`src/rtl/uart_status_tx.sv`:
```
// uart_status_tx: sends a 4-byte status frame (header, waveform, frequency,
// checksum) as UART 8N1 when requested. The waveform and frequency selections
// are captured when the request is accepted, so later changes to them do not
// alter a frame that is already being sent.
//
// state   | meaning
// --------+-----------------------------------------------------------
// S_IDLE  | line high, not busy, waiting for report_req
// S_START | start bit (low) for one bit time
// S_DATA  | 8 data bits, LSB first, bit_idx 0..7
// S_STOP  | stop bit (high); next byte or back to idle after byte 3
module uart_status_tx #(
  parameter int CLK_HZ       = 25000000,
  parameter int BIT_RATE     = 9600,
  parameter int CLKS_PER_BIT = CLK_HZ / BIT_RATE
) (
  input  logic       clk,
  input  logic       rst,
  input  logic       report_req,
  input  logic [7:0] waveform_sel,
  input  logic [3:0] freq_sel,
  output logic       uart_txd,
  output logic       busy,
  output logic       done
);

  localparam int              BAUD_W    = (CLKS_PER_BIT > 1) ? $clog2(CLKS_PER_BIT) : 1;
  localparam logic [BAUD_W-1:0] BAUD_LAST = BAUD_W'(CLKS_PER_BIT - 1);
  localparam logic [7:0]      HEADER    = 8'hA5;

  localparam logic [1:0] S_IDLE  = 2'd0;
  localparam logic [1:0] S_START = 2'd1;
  localparam logic [1:0] S_DATA  = 2'd2;
  localparam logic [1:0] S_STOP  = 2'd3;

  // A bit time shorter than two cycles cannot hold the baud counter's wrap.
  generate
    if (CLKS_PER_BIT < 2) begin : g_bad_cpb
      $error("uart_status_tx: CLKS_PER_BIT must be >= 2");
    end
  endgenerate

  logic [1:0]        state_q,    state_d;
  logic [BAUD_W-1:0] baud_q,     baud_d;
  logic [2:0]        bit_idx_q,  bit_idx_d;
  logic [1:0]        byte_idx_q, byte_idx_d;
  logic [7:0]        wave_q,     wave_d;
  logic [3:0]        freq_q,     freq_d;
  logic [7:0]        chk_q,      chk_d;
  logic              done_q,     done_d;
  logic              txd_q,      txd_d;
  logic              bit_end;
  logic [7:0]        cur_byte_d;

  assign bit_end  = (baud_q == BAUD_LAST);
  assign uart_txd = txd_q;
  assign busy     = (state_q != S_IDLE);
  assign done     = done_q;

  // Next-state logic: baud counter, bit/byte sequencing and request capture.
  always_comb begin
    state_d    = state_q;
    bit_idx_d  = bit_idx_q;
    byte_idx_d = byte_idx_q;
    wave_d     = wave_q;
    freq_d     = freq_q;
    chk_d      = chk_q;
    done_d     = 1'b0;

    if (state_q == S_IDLE || bit_end) begin
      baud_d = '0;
    end else begin
      baud_d = baud_q + BAUD_W'(1);
    end

    case (state_q)
      S_IDLE: begin
        if (report_req) begin
          wave_d     = waveform_sel;
          freq_d     = freq_sel;
          chk_d      = HEADER ^ waveform_sel ^ {4'h0, freq_sel};
          byte_idx_d = 2'd0;
          bit_idx_d  = 3'd0;
          state_d    = S_START;
        end
      end
      S_START: begin
        if (bit_end) begin
          bit_idx_d = 3'd0;
          state_d   = S_DATA;
        end
      end
      S_DATA: begin
        if (bit_end) begin
          if (bit_idx_q == 3'd7) begin
            state_d = S_STOP;
          end else begin
            bit_idx_d = bit_idx_q + 3'd1;
          end
        end
      end
      S_STOP: begin
        if (bit_end) begin
          if (byte_idx_q == 2'd3) begin
            state_d = S_IDLE;
            done_d  = 1'b1;
          end else begin
            byte_idx_d = byte_idx_q + 2'd1;
            bit_idx_d  = 3'd0;
            state_d    = S_START;
          end
        end
      end
    endcase
  end

  // Byte to be on the line in the next cycle, taken from the next-state snapshot.
  always_comb begin
    cur_byte_d = HEADER;
    case (byte_idx_d)
      2'd0: cur_byte_d = HEADER;
      2'd1: cur_byte_d = wave_d;
      2'd2: cur_byte_d = {4'h0, freq_d};
      2'd3: cur_byte_d = chk_d;
    endcase
  end

  // TX level is registered from the next state so the pin never glitches.
  always_comb begin
    txd_d = 1'b1;
    case (state_d)
      S_IDLE:  txd_d = 1'b1;
      S_START: txd_d = 1'b0;
      S_DATA:  txd_d = cur_byte_d[bit_idx_d];
      S_STOP:  txd_d = 1'b1;
    endcase
  end

  // State registers with synchronous reset; a reset mid-frame drops the frame.
  always_ff @(posedge clk) begin
    if (rst) begin
      state_q    <= S_IDLE;
      baud_q     <= '0;
      bit_idx_q  <= 3'd0;
      byte_idx_q <= 2'd0;
      wave_q     <= 8'h00;
      freq_q     <= 4'h0;
      chk_q      <= 8'h00;
      done_q     <= 1'b0;
      txd_q      <= 1'b1;
    end else begin
      state_q    <= state_d;
      baud_q     <= baud_d;
      bit_idx_q  <= bit_idx_d;
      byte_idx_q <= byte_idx_d;
      wave_q     <= wave_d;
      freq_q     <= freq_d;
      chk_q      <= chk_d;
      done_q     <= done_d;
      txd_q      <= txd_d;
    end
  end

endmodule

```
`config.mk`:
```
export PLATFORM = asap7
export DESIGN_NAME = uart_status_tx
export DESIGN_NICKNAME = d
export VERILOG_FILES = /design/src/rtl/uart_status_tx.sv
export SDC_FILE = /design/constraint.sdc
export NUM_CORES = 1
export LEC_CHECK = 0
export ABC_AREA = 1
export BUFFER_PORTS_ARGS = -buffer_cell BUFx2_ASAP7_75t_R
export CAP_MARGIN = 25
export CORE_ASPECT_RATIO = 1.75
export CORE_MARGIN = 1.2
export CORE_UTILIZATION = 30
export CORNER = TC
export CTS_CLUSTER_DIAMETER = 15
export DETAILED_ROUTE_END_ITERATION = 10
export GPL_TIMING_DRIVEN = 0
export PLACE_DENSITY = 0.58
export SLEW_MARGIN = 25
export SYNTH_ARGS = -nofsm -noshare
export SYNTH_HDL_FRONTEND = slang
export SYNTH_SLANG_ARGS = --single-unit
export TNS_END_PERCENT = 30
```
`constraint.sdc`:
```
# times in ps, capacitances in fF
create_clock -name clk -period 290 [get_ports clk]
set_clock_uncertainty 5 [all_clocks]
set_input_delay 29 -clock clk [delete_from_list [all_inputs] [get_ports clk]]
set_output_delay 29 -clock clk [all_outputs]
set_load 1 [all_outputs]
```
==> summary by stage, run 1 <==
Synth
Ranked by instance count, the synthesized netlist is headed by NOR2x1_ASAP7_75t_R (48), DFFHQNx1_ASAP7_75t_R (41), INVx1_ASAP7_75t_R (34), AND3x1_ASAP7_75t_R (25), AND2x2_ASAP7_75t_R (23). Synthesis inferred 41 register bits. The area of the mapped netlist is 37.3 um2. The net count after synthesis is 321. By instance count, the leading cell after synthesis is NOR2x1_ASAP7_75t_R. Synthesis produced 306 cells.

The total number of yosys warnings is 1. The sequential cell area fraction in the yosys report is 32.1%. Summed over all instances, the cell type with the most area after synthesis is DFFHQNx1_ASAP7_75t_R. For this run, the leading register cell type out of synthesis is DFFHQNx1_ASAP7_75t_R.

The fraction of post-synthesis cell area in the top cell type by area is 32.1%. The mean instance size in the synthesized netlist is 0.122 um2. Yosys attributes the largest share of cell area to DFFHQNx1_ASAP7_75t_R (32%), NOR2x1_ASAP7_75t_R (11%), AND3x1_ASAP7_75t_R (5.9%).

The async set-reset flop share out of synthesis is 0%. The netlist uses 25 different library cells.

Worst setup path
The peak per-stage delay on the critical path is 73 ps. The highest fanout seen on the critical path is 5. The data arrival time of the worst path is 364 ps.

In this run the register-to-register setup slack is -32 ps. Measured in cells, the most critical reg-to-reg path has a length of 14. Walking the worst path, the cells encountered are INVx2, NOR2x2, NAND2x2, NOR2x2, NAND2x2, NOR2x2, AOI21x1, INVx2, AOI21x1, BUFx6f, NOR3x1, OAI21x1, NAND3x1, AOI21x1. In this run the critical register-to-register path is launched from baud_q[4]$_SDFF_PP0_.

STA classifies the critical path startpoint as a flop. The capturing element type of the critical path is a flop. The reg-to-reg critical path endpoint is uart_txd$_SDFF_PP1_. On the critical path, the stage with the largest delay is an instance of DFFHQNx1_ASAP7_75t_R. At the worst endpoint, the required time is 332 ps.

By startpoint and endpoint, the worst setup path is classified as flop to flop.

Pwr
The internal portion of total power is 244 uW. Power spread over the standard cell area amounts to 7390 nW/um2. The part of the power in combinational logic is 14.5%.

The clock network is responsible for 32.5% of the overall power. The overall power after layout is 332 uW. The part of the power in registers is 53.0%.

In this run the power spent charging and discharging nets is 87.5 uW. Of the total power, the share spent switching nets is 26.4%. The standby leakage power is 0.0410 uW. IR analysis of the VDD net gives a maximum drop of 2.03 mV.

Timing
The final count of hold timing violations is 0. The total of endpoints with negative setup slack in the final report is 7. Across all setup checks in the final design, the least slack found is -32.2 ps. The worst relative slew slack is 80.9%.

The timing-limited maximum frequency is 3.10 GHz. For the pin with the worst max-slew slack, the measured transition is 61.1 ps. The worst path uses 111% of the clock period.

The max-slew violation total from the final report is 0. Setup repair after global routing could not meet its margin everywhere. The time the worst path needs with I/O delays and setup is 322 ps.

Status
The checks that failed: negative setup slack. The flow ran to the end, but the final reports show violations.

Die
Once the floorplan was initialized, standard cells occupied 30.5% of the core. The total number of placement rows is 54. The floorplan step defined a die boundary enclosing 186 um2.

The horizontal die dimension is 10.8 um. The floorplan die height is 17.1 um. The core region is 122 um2.

Pin placement for this block handled 18 I/O pins.

Layout
The number of nets in the final layout is 364. The share of the core filled with cells is 36.8%. The summed area of non-filler cells in the final layout is 44.9 um2.

The layout overhead on the synthesized area is 20.5%. The non-filler instance count after layout is 458. The antenna diode instance count is 0.

Counting the fill cells in the layout gives 637. The fraction of layout instances using a drive strength above 1 is 34.6%.

GRT
The global-route usage over all layers is 4.85%. The number of global-route vias before repair is 2480. The total congestion overflow after global routing is 0. The first-pass GRT wire length is 1130 um. Entering global routing, the biggest net connects 14 pins.

Drt
The routed wirelength normalized by instance count is 1.56 um. Summing over every cut layer, the via total after detailed routing is 2424. The first-pass detailed-route iteration total is 4. The detailed router finished its first iteration with 7 violations. After detailed routing, the total wire length is 713 um. The total DRC errors in the routed layout is 0. After detailed routing, the number of vias per cell comes to 5.29. The remaining antenna violation count is 0.

Hold path
The worst hold path class is input pin to flop. The worst hold path was traced through 4 stages. The startpoint identified for the worst hold timing path is waveform_sel[5]. The worst-case hold path end point is wave_q[5]$_SDFF_PP0_.

Clock network
The maximum buffer depth of the clock tree is 2. The buffer cell driving the clock tree root is BUFx4_ASAP7_75t_R. After clock tree synthesis, the clock-pin slew on the worst setup and hold paths is 25 ps. The clock tree synthesis step divided the H-tree into 2 levels. The clock net in this run drives a total of 41 sinks. The clock reaches the later pin of the worst-skew pair after 58 ps. TritonCTS built the clock tree. The number of buffers added by the clock tree synthesis step is 5.

Place
The routability-driven placement congestion ratio is 0.572. The detailed placement HPWL is 559 um. The placed instances occupy a cell area of 41.6 um2. The setup slack at placement is -50.7 ps. Counting tap cells, the placed design contains a total of 430 instances.

The number of I/O port buffers is 16.

Job
The max capacitance violation total is 0.
layout by cell type, fill, tap and decap left out, drive strengths merged:
| cell type | instances |
|---|---|
| DFFHQN | 41 |
| OR3 | 4 |
| AND4 | 1 |
| AOI211 | 1 |
| OA21 | 10 |
| XNOR2 | 3 |
| NAND2 | 23 |
| OR2 | 1 |
| AO21 | 19 |
| NAND3 | 13 |
| AOI21 | 12 |
| NOR3 | 6 |
| OAI21 | 14 |
| XOR2 | 2 |
| AND3 | 26 |
| BUF | 51 |
| INV | 43 |
| NOR2 | 56 |
| AND2 | 24 |
what timing repair did:
item                       CTS  global route
pin swaps                    8             9
setup endpoints to repair   10            14
gates resized for setup      8             5
hold buffers                 2             0
setup buffers                9             8
cloned                       0             1
hold endpoints to repair     4             0
worst max-delay path by stage:
stage                          start                  end  cells after the start
6_report        baud_q[4]$_SDFF_PP0_  uart_txd$_SDFF_PP1_                     14
5_1_grt         baud_q[4]$_SDFF_PP0_  uart_txd$_SDFF_PP1_                     14
3_5_place_dp   baud_q[11]$_SDFF_PP0_  uart_txd$_SDFF_PP1_                     12
2_1_floorplan   baud_q[2]$_SDFF_PP0_  uart_txd$_SDFF_PP1_                     13
4_1_cts         baud_q[1]$_SDFF_PP0_  uart_txd$_SDFF_PP1_                     12
3_3_place_gp   baud_q[11]$_SDFF_PP0_  uart_txd$_SDFF_PP1_                     12
per-layer routing:
layer	share of wire, %	GRT usage, %	wire length, um
M7	0	0	0
M6	0	0	0
M5	3.1	1.63	22
M4	3.5	1.16	25
M3	61	12.0	437
M2	32	8.15	228
kinds of logic after synthesis:
logic type,count (synthesis),synth area share [%]
buffers and inverters,50,7.82
xor gates and xnor gates,5,2.15
DFF,41,32.1
and+or+nand+nor,154,42.1
AOI/OAI and AO/OA,56,15.8
final cells by class:
type | instances | area (um2) | area share, %
clock inverter | 2 | 0.146 | 0.325
clock buffer | 6 | 0.714 | 1.59
multi-input combinational | 215 | 22.8 | 50.8
tap | 108 | 3.15 | 7.02
buffer | 9 | 1.02 | 2.27
sequential | 41 | 12.0 | 26.7
timing repair buffer | 36 | 3.18 | 7.08
inverter | 41 | 1.91 | 4.25
per-stage QoR:
stage	hold WS, ps	setup TNS (ps)
2_1_floorplan	39.0	-52.0
3_3_place_gp	42.3	-133
3_5_place_dp	42.8	-155
4_1_cts	5.09	-90.7
5_1_grt	5.51	-221
6_report	5.10	-78.5
sequential cells by signal, summed over array words and instances, names as in the netlist:
register    cells
state_q         2
freq_q          4
uart_txd        1
baud_q         12
bit_idx_q       3
byte_idx_q      2
chk_q           8
wave_q          8
done            1
worst max-delay path: cells and delay by family, from the launching register on:
kind / cells / cell delay, ps
and+or+nand+nor: 7 / 111
DFF: 1 / 73
AOI/OAI and AO/OA: 4 / 67
buffers and inverters: 3 / 53
power by group through the flow:
stage | combinational (uW) | clock, uW | sequential, uW
after global placement | 47.4 | 0 | 183
after floorplan | 38.1 | 0 | 183
after global routing | 51.0 | 114 | 176
after detailed placement | 47.6 | 0 | 183
final | 48.2 | 108 | 176
after CTS | 48.9 | 109 | 176
Note: power is estimated with default switching activity, not from simulation.
==> inputs of run 2 (changes only) <==
--- a/config.mk
+++ b/config.mk
@@ -5,7 +5,6 @@
 export SDC_FILE = /design/constraint.sdc
 export NUM_CORES = 1
 export LEC_CHECK = 0
-export ABC_AREA = 1
 export BUFFER_PORTS_ARGS = -buffer_cell BUFx2_ASAP7_75t_R
 export CAP_MARGIN = 25
 export CORE_ASPECT_RATIO = 1.75
==> summary by stage, run 2 <==
Die
The floorplan has 52 rows. For this configuration, the core starts out at a cell density of 30.9%. The horizontal die dimension is 10.6 um. Pin placement for this block handled 18 I/O pins. The floorplan die height is 16.7 um. The die footprint is 177 um2. The core region is 114 um2.

Worst setup path
The setup check on the worst reg-to-reg path leaves a slack of -79 ps. STA classifies the critical path endpoint as a flop. The worst endpoint required time is 334 ps. In this run the worst setup path terminates at uart_txd$_SDFF_PP1_. The reg-to-reg critical path endpoint is uart_txd$_SDFF_PP1_. Measured in cells, the most critical reg-to-reg path has a length of 9. The data arrival time of the worst path is 413 ps. STA classifies the critical path startpoint as a flop. The category of the most critical setup path is flop to flop.

The first element of the critical path is state_q[0]$_SDFF_PP0_. The reg-to-reg critical path startpoint is state_q[0]$_SDFF_PP0_. The highest fanout seen on the critical path is 10.

Drt
Wires add up to 768 um. The routed wirelength normalized by instance count is 1.76 um. The first-pass detailed-route iteration total is 4. In this run the remaining antenna-violating nets after routing total 0. The per-cell via count in the routed design is 6.15. The total DRC errors in the routed layout is 0. The number of violations reported at the end of detailed-routing iteration 0 is 46.

The via count is 2681.

Timing
The least setup slack across all paths after layout is -78.9 ps. The worst relative slew slack is 82.4%. For the pin with the worst max-slew slack, the measured transition is 56.5 ps. The final cycle utilization of the critical path is 127%. The final count of hold timing violations was 0. The time the worst path needs with I/O delays and setup is 369 ps. Hold timing on the final database bottoms out at a slack of 2.33 ps.

Derived from the worst setup path, the maximum achievable clock frequency is 2.71 GHz. Setup repair after global routing could not meet its margin everywhere. The total of endpoints with negative setup slack in the final report is 5. The max-slew violation total from the final report is 0.

Pwr
The internal portion of total power is 271 uW. The total net switching power is 96.1 uW. Combinational logic burns 13.3% of the power. In this run the power density over the cells is 8580 nW/um2. Per report_power, the clock group accounts for 37.0% of the total. In this run the static leakage power is 0.0390 uW. Of the total power, registers draw 49.8%.

The largest voltage drop on the vdd net is 2.35 mV. The net switching share of the total power is 26.2%.

Layout
The fraction of layout instances using a drive strength above 1 is 43.4%. Counting flops per register, the top entry is baud_q. After filler insertion, the fill cell instance count of the layout stands at 569. The antenna diode instance count is 0. The most frequent standard cell in the layout excluding fill and tap cells is DFFHQNx1_ASAP7_75t_R. Leaving out fill and tap cells, the most frequent cells in the layout are DFFHQNx1_ASAP7_75t_R (41), BUFx2_ASAP7_75t_R (40), NAND2x1_ASAP7_75t_R (29), INVx1_ASAP7_75t_R (28), OR3x1_ASAP7_75t_R (26).

The number of nets in the final layout is 346. The summed area of non-filler cells in the final layout is 42.9 um2. The flip-flop count of the largest register after layout is 12.

In the final layout, the registers with the most flip-flops are baud_q x12, chk_q x8, wave_q x8. The layout overhead on the synthesized area is 22.1%.

Place
The number of I/O port buffers is 17. Once detailed placement completed, the half-perimeter wirelength came to 581 um. The post-detailed-placement cell area is 39.4 um2. The routability-driven placement congestion ratio is 0.545.

Job
Max-cap violations in this run came to 0.

Clock network
The TritonCTS clock tree is done. The number of buffers added by the clock tree synthesis step is 5. The number of clock sinks seen by CTS is 41. For the worst-skew pair, the clock arrives at the later sink with an insertion delay of 59 ps. The number of H-tree levels is 2.

The buffer cell driving the clock tree root is BUFx4_ASAP7_75t_R. Clock-pin slew was measured on the worst setup and hold paths at 28 ps. Counting along the longest clock path gives a buffer depth of 2.

Synth
The sequential cell area fraction in the yosys report is 34.1%. The share of synthesized area in the top cell type comes to 34.1%. After synthesis, the netlist uses 35 different library cells. Synthesis produced a netlist with a net count of 297. DFFHQNx1_ASAP7_75t_R is the most common cell in the netlist. The total number of yosys warnings is 1. The mapped netlist covers 35.1 um2. The cell taking the most area after synthesis is DFFHQNx1_ASAP7_75t_R. The async set-reset flop share out of synthesis is 0%. A synthesized cell averages 0.125 um2. The number of synthesized register bits is 41. The commonest cells after synthesis are DFFHQNx1_ASAP7_75t_R (41), NAND2x1_ASAP7_75t_R (29), INVx1_ASAP7_75t_R (28), OR3x1_ASAP7_75t_R (27), OA211x2_ASAP7_75t_R (16). In the synthesized netlist the dominant register cell turns out to be DFFHQNx1_ASAP7_75t_R. By area the synthesized netlist is led by DFFHQNx1_ASAP7_75t_R (34%), NAND2x1_ASAP7_75t_R (7.2%), OR3x1_ASAP7_75t_R (6.7%).

The instance count of the mapped netlist is 282.

Status
The flow ran to the end, but the final reports show violations. The checks that failed: negative setup slack.

GRT
The total congestion overflow after global routing is 0. Entering global routing, the biggest net connects 16 pins. The global-route usage over all layers is 5.45%.

The first global-routing pass estimated 1220 um of wire. The number of global-route vias before repair is 2539.

Hold path
The worst hold path class is input pin to flop.
-- run 2: changes by cell type after synthesis, sizes merged, moves of 10 or more --
cell / change
NOR2: -44
OR3: +23
OA211: +16
AND2: -15
AO21: -15
OR4: +15
INV: -13
OAI21: -13
OR2: +13
AND3: -12
NAND3: -11
AOI21: -10
-- run 2: final cells by class --
| type | instances | area, um2 | share of cell area, % |
|---|---|---|---|
| Buffer | 17 | 1.39 | 3.23 |
| Clock buffer | 6 | 0.948 | 2.21 |
| Clock inverter | 2 | 0.423 | 0.987 |
| Inverter | 28 | 1.22 | 2.86 |
| Multi-Input combinational cell | 195 | 20.5 | 47.8 |
| Sequential cell | 41 | 12.0 | 27.9 |
| Tap cell | 104 | 3.03 | 7.08 |
| Timing Repair Buffer | 43 | 3.40 | 7.93 |
-- run 2: logic make-up (layout without fill, tap and decap cells) --
family          count (synthesis)  in the layout  share of synthesized area, %
simple gates                  132            132                          34.6
compound gates                 56             56                          20.5
buf+inv                        46             96                          7.68
flops                          41             41                          34.1
xor+xnor                        7              7                          3.20
-- run 2: worst min path at each step --
stage                                from                    to  cells after the start
after global placement        freq_sel[2]  freq_q[2]$_SDFF_PP0_                      2
final                     waveform_sel[7]  wave_q[7]$_SDFF_PP0_                      4
after detailed placement      freq_sel[2]  freq_q[2]$_SDFF_PP0_                      2
after floorplan               freq_sel[0]  freq_q[0]$_SDFF_PP0_                      1
after global routing      waveform_sel[4]   chk_q[4]$_SDFF_PP0_                      4
after CTS                 waveform_sel[4]   chk_q[4]$_SDFF_PP0_                      4
-- run 2: through the flow --
stage	std cells	worst slack, ps	setup TNS [ps]	util [%]	total power, uW
6_report	436	-78.9	-197	37.7	368
5_1_grt	436	-84.6	-240	37.7	378
4_1_cts	430	-77.1	-203	37.2	370
3_5_place_dp	403	-88.0	-267	34.7	236
3_3_place_gp	403	-88.3	-257	34.7	236
2_1_floorplan	282	-64.7	-160	-	225
-- run 2: critical path, stage by stage, from the launching register on --
cell	delay, ps
DFFHQNx1_ASAP7_75t_R	73
OR2x2_ASAP7_75t_R	32
OR5x1_ASAP7_75t_R	45
OR3x1_ASAP7_75t_R	34
BUFx6f_ASAP7_75t_R	22
OR3x1_ASAP7_75t_R	28
AO33x2_ASAP7_75t_R	37
AO32x1_ASAP7_75t_R	33
AOI22x1_ASAP7_75t_R	16
AO221x2_ASAP7_75t_R	30
-- run 2: repair_timing --
item	in CTS	in global routing
hold endpoints to repair	8	0
gates cloned	0	0
pin swaps	11	6
hold buffers	8	0
setup buffers	12	6
setup endpoints to repair	6	8
resized for setup	1	1
-- run 2: power groups by stage --
stage	sequential [uW]	combinational (uW)	clock, uW
after global placement	190	45.5	0
final	183	48.7	136
after global routing	183	51.5	143
after detailed placement	190	45.8	0
after CTS	183	48.8	138
after floorplan	189	36.2	0
-- run 2: layer usage --
metal  GRT usage, %  wire length (um)
M4             1.35                44
M6                0                 0
M7                0                 0
M5             2.11                29
M3             12.9               438
M2             9.69               256
==> inputs of run 3 (changes only) <==
==> constraint.sdc (replaced) <==
# times in ps, capacitances in fF
create_clock -name clk -period 290 [get_ports clk]
set_clock_uncertainty 5 [all_clocks]
set_input_delay 14.5 -clock clk [delete_from_list [all_inputs] [get_ports clk]]
set_output_delay 14.5 -clock clk [all_outputs]
set_load 1 [all_outputs]
==> summary by stage, run 3 (synthesized netlist as in run 2, its figures left out) <==
Pwr
The total power divided by cell area is 8450 nW/um2. The total net switching power is 96.7 uW. The share of total power dissipated in the clock network is 36.7%. The net switching share of the total power is 26.1%. The part of the power in combinational logic is 14.0%. IR analysis of the VDD net gives a maximum drop of 2.35 mV.

The part of the power in registers is 49.3%. Cell internal power was estimated by the tool at 274 uW. The standby leakage power is 0.0400 uW.

Timing
The least setup slack across all paths after layout is -78.7 ps. The worst relative slew slack is 82.5%. The timing-limited maximum frequency is 2.71 GHz. The worst path in the final design needs a cycle of 369 ps, including I/O delays and setup.

The final critical path takes up 127% of the cycle. The final count of hold timing violations is 0. The worst hold margin is 4.66 ps.

The max-slew violation total from the final report came to 0. Setup repair after global routing could not meet its margin everywhere. The transition time at the pin with the least slew margin is 56.2 ps. Setup violations remaining at the end of the flow were counted as 5.

Die
The die footprint is 177 um2. The effective utilization at floorplan is 30.9%. The floorplan die height is 16.7 um. The horizontal die dimension is 10.6 um. The floorplan core area is 114 um2. Pin placement for this block handled 18 I/O pins. The initialized floorplan defines 52 standard-cell rows.

Drt
The amount of wire on M4 after detailed routing is 44 um. The number of violations reported at the end of detailed-routing iteration 0 is 55. The via count is 2734.

The detailed router put a total of 259 um of wire on M2. The routed wire length is 778 um. Summed over all nets, wire length on M3 after detailed routing comes to 444 um.

The routed wirelength normalized by instance count is 1.73 um. The total DRC errors in the routed layout is 0. The first detailed-routing pass took 4 iterations.

The highest metal layer with signal wires is M5. Dividing the detail-routed via count by the number of cells gives 6.08. In this run the remaining antenna-violating nets after routing total 0.

Layout
Across the whole layout, storage elements account for 12.0 um2. The area growth from synthesis to layout is 25.0%. After the last flow step, the layout net total stands at 360. In the final layout, the registers with the most flip-flops are baud_q x12, chk_q x8, wave_q x8. Cells with a size suffix above 1 make up 45.7% of the layout. Leaving out fill and tap cells, the most frequent cells in the layout are BUFx2_ASAP7_75t_R (54), DFFHQNx1_ASAP7_75t_R (41), NAND2x1_ASAP7_75t_R (29), INVx1_ASAP7_75t_R (28), OR3x1_ASAP7_75t_R (26). After the flow finishes, the layout carries non-filler instances totaling 450. Counting the fill cells in the layout gives 575. Leaving out fill and tap cells, the most frequent cell in the layout is BUFx2_ASAP7_75t_R. Measured on the finished design, the core utilization comes to 38.6%. The summed area of non-filler cells in the final layout is 43.9 um2. More flip-flops sit in one register than any other, and that register is baud_q.

0 antenna diodes ended up in the layout. The multi-input gate area in the final layout is 20.5 um2. The register with the most flip-flops in the layout has 12 of them.

GRT
The number of global-route vias before repair is 2617. The total congestion overflow after global routing is 0. Entering global routing, the biggest net connects 16 pins. The first global-routing pass estimated 1240 um of wire. Global routing used 5.51% of the available tracks.

Worst setup path
The most critical setup path has its startpoint at byte_idx_q[0]$_SDFF_PP0_. The endpoint of the worst setup timing path is uart_txd$_SDFF_PP1_. The setup check on the worst reg-to-reg path leaves a slack of -79 ps. The worst register-to-register path has a depth of 9.

STA classifies the critical path endpoint as a flop. The signal on the critical path passes through OR2x2, OR3x1, AND2x2, OA211x2, BUFx2, OA221x2, OR4x1, AND3x1, AO221x2. The highest fanout seen on the critical path is 7. The critical path is of the flop to flop type. For the worst setup path, the data required time is 340 ps. In this run the critical register-to-register path is launched from byte_idx_q[0]$_SDFF_PP0_. The slowest stage of the critical path belongs to the cell DFFHQNx1_ASAP7_75t_R. In this design, the largest share of critical-path delay is due to simple AND/OR/NAND/NOR gates. STA puts the critical path data arrival time at 419 ps. The kind of start point of the critical path is a flop. In this run the number of cells on the critical path is 9.

The reg-to-reg critical path endpoint is uart_txd$_SDFF_PP1_. In this design, the stage delay of the slowest critical-path cell is 67 ps. Together, buffers and inverters on the worst path number 1.

Clock network
The CTS clock-pin slew for the worst setup and hold paths is 28 ps. The number of H-tree levels is 2. Clock latency on the worst-skew pair, taken at its later pin, is 59 ps.

The number of clock sinks seen by CTS is 41. The maximum buffer depth of the clock tree is 2. The number of buffers added by the clock tree synthesis step is 5. The buffer cell driving the clock tree root is BUFx4_ASAP7_75t_R. TritonCTS built the clock tree.

Place
After detailed placement, the total cell area comes to 39.4 um2. After detailed placement, the design holds a cell count of 403. During placement, the flow inserted port buffers numbering 17.

The HPWL after detailed placement is 581 um. The congestion estimate from routability-driven global placement came to 0.545.

Status
The flow ran to the end, but the final reports show violations. The final reports fail on negative setup slack.

Hold path
The worst hold path class is input pin to flop.

Job
The tool flagged a number of max-cap violations equal to 0.
==> run 3: changes by cell type in the layout (fill, tap and decap cells not counted) <==
cell	previous run	this run
BUFx2_ASAP7_75t_R	40	54
==> run 3: worst min path at each step <==
| stage | start | to | cells past startpoint |
|---|---|---|---|
| floorplan | freq_sel[0] | freq_q[0]$_SDFF_PP0_ | 1 |
| global placement | freq_sel[2] | freq_q[2]$_SDFF_PP0_ | 2 |
| detailed placement | freq_sel[2] | freq_q[2]$_SDFF_PP0_ | 2 |
| CTS | rst | baud_q[2]$_SDFF_PP0_ | 5 |
| global route | waveform_sel[7] | chk_q[7]$_SDFF_PP0_ | 4 |
| finish | waveform_sel[7] | wave_q[7]$_SDFF_PP0_ | 5 |
==> run 3: metal layers <==
layer  GRT usage, %  vias up
M7                0        -
M6                0        0
M5             2.13        0
M4             1.28       25
M3             13.0      132
M2             9.88     1451
M1                -     1126
==> run 3: through the flow <==
| step | setup TNS [ps] | total power (uW) | setup WS (ps) |
|---|---|---|---|
| after CTS | -203 | 373 | -77.1 |
| after floorplan | -160 | 225 | -64.7 |
| after global routing | -240 | 381 | -84.6 |
| final | -197 | 371 | -78.7 |
| after detailed placement | -267 | 236 | -88.0 |
| after global placement | -257 | 236 | -88.3 |
==> run 3: area by class of cell <==
class	count	area share (%)
tap	104	6.91
clock inverter	2	0.964
clock buffer	6	2.16
multi-input combinational	195	46.7
sequential	41	27.3
timing repair buffer	57	10.1
inverter	28	2.79
buffer	17	3.16
==> run 3: tightest hold or removal path, delay by kind of cell <==
| family | cells | cell delay, ps |
|---|---|---|
| AOI/OAI and AO/OA | 1 | 19 |
| and+or+nand+nor | 2 | 20 |
| buffers and inverters | 2 | 32 |
==> run 3: repair_timing <==
| action | 4_1_cts | 5_1_grt |
|---|---|---|
| pin swaps | 11 | 6 |
| endpoints found under the hold margin | 18 | 0 |
| endpoints found under the setup margin | 6 | 8 |
| gates resized for setup | 1 | 1 |
| hold buffers | 22 | 0 |
| setup buffers | 12 | 6 |
==> run 3: power groups by stage <==
stage	combinational [uW]	clock (uW)	sequential [uW]
after floorplan	36.2	0	189
after global placement	45.5	0	190
after detailed placement	45.8	0	190
after CTS	52.0	138	183
after global routing	54.8	143	183
final	51.8	136	183
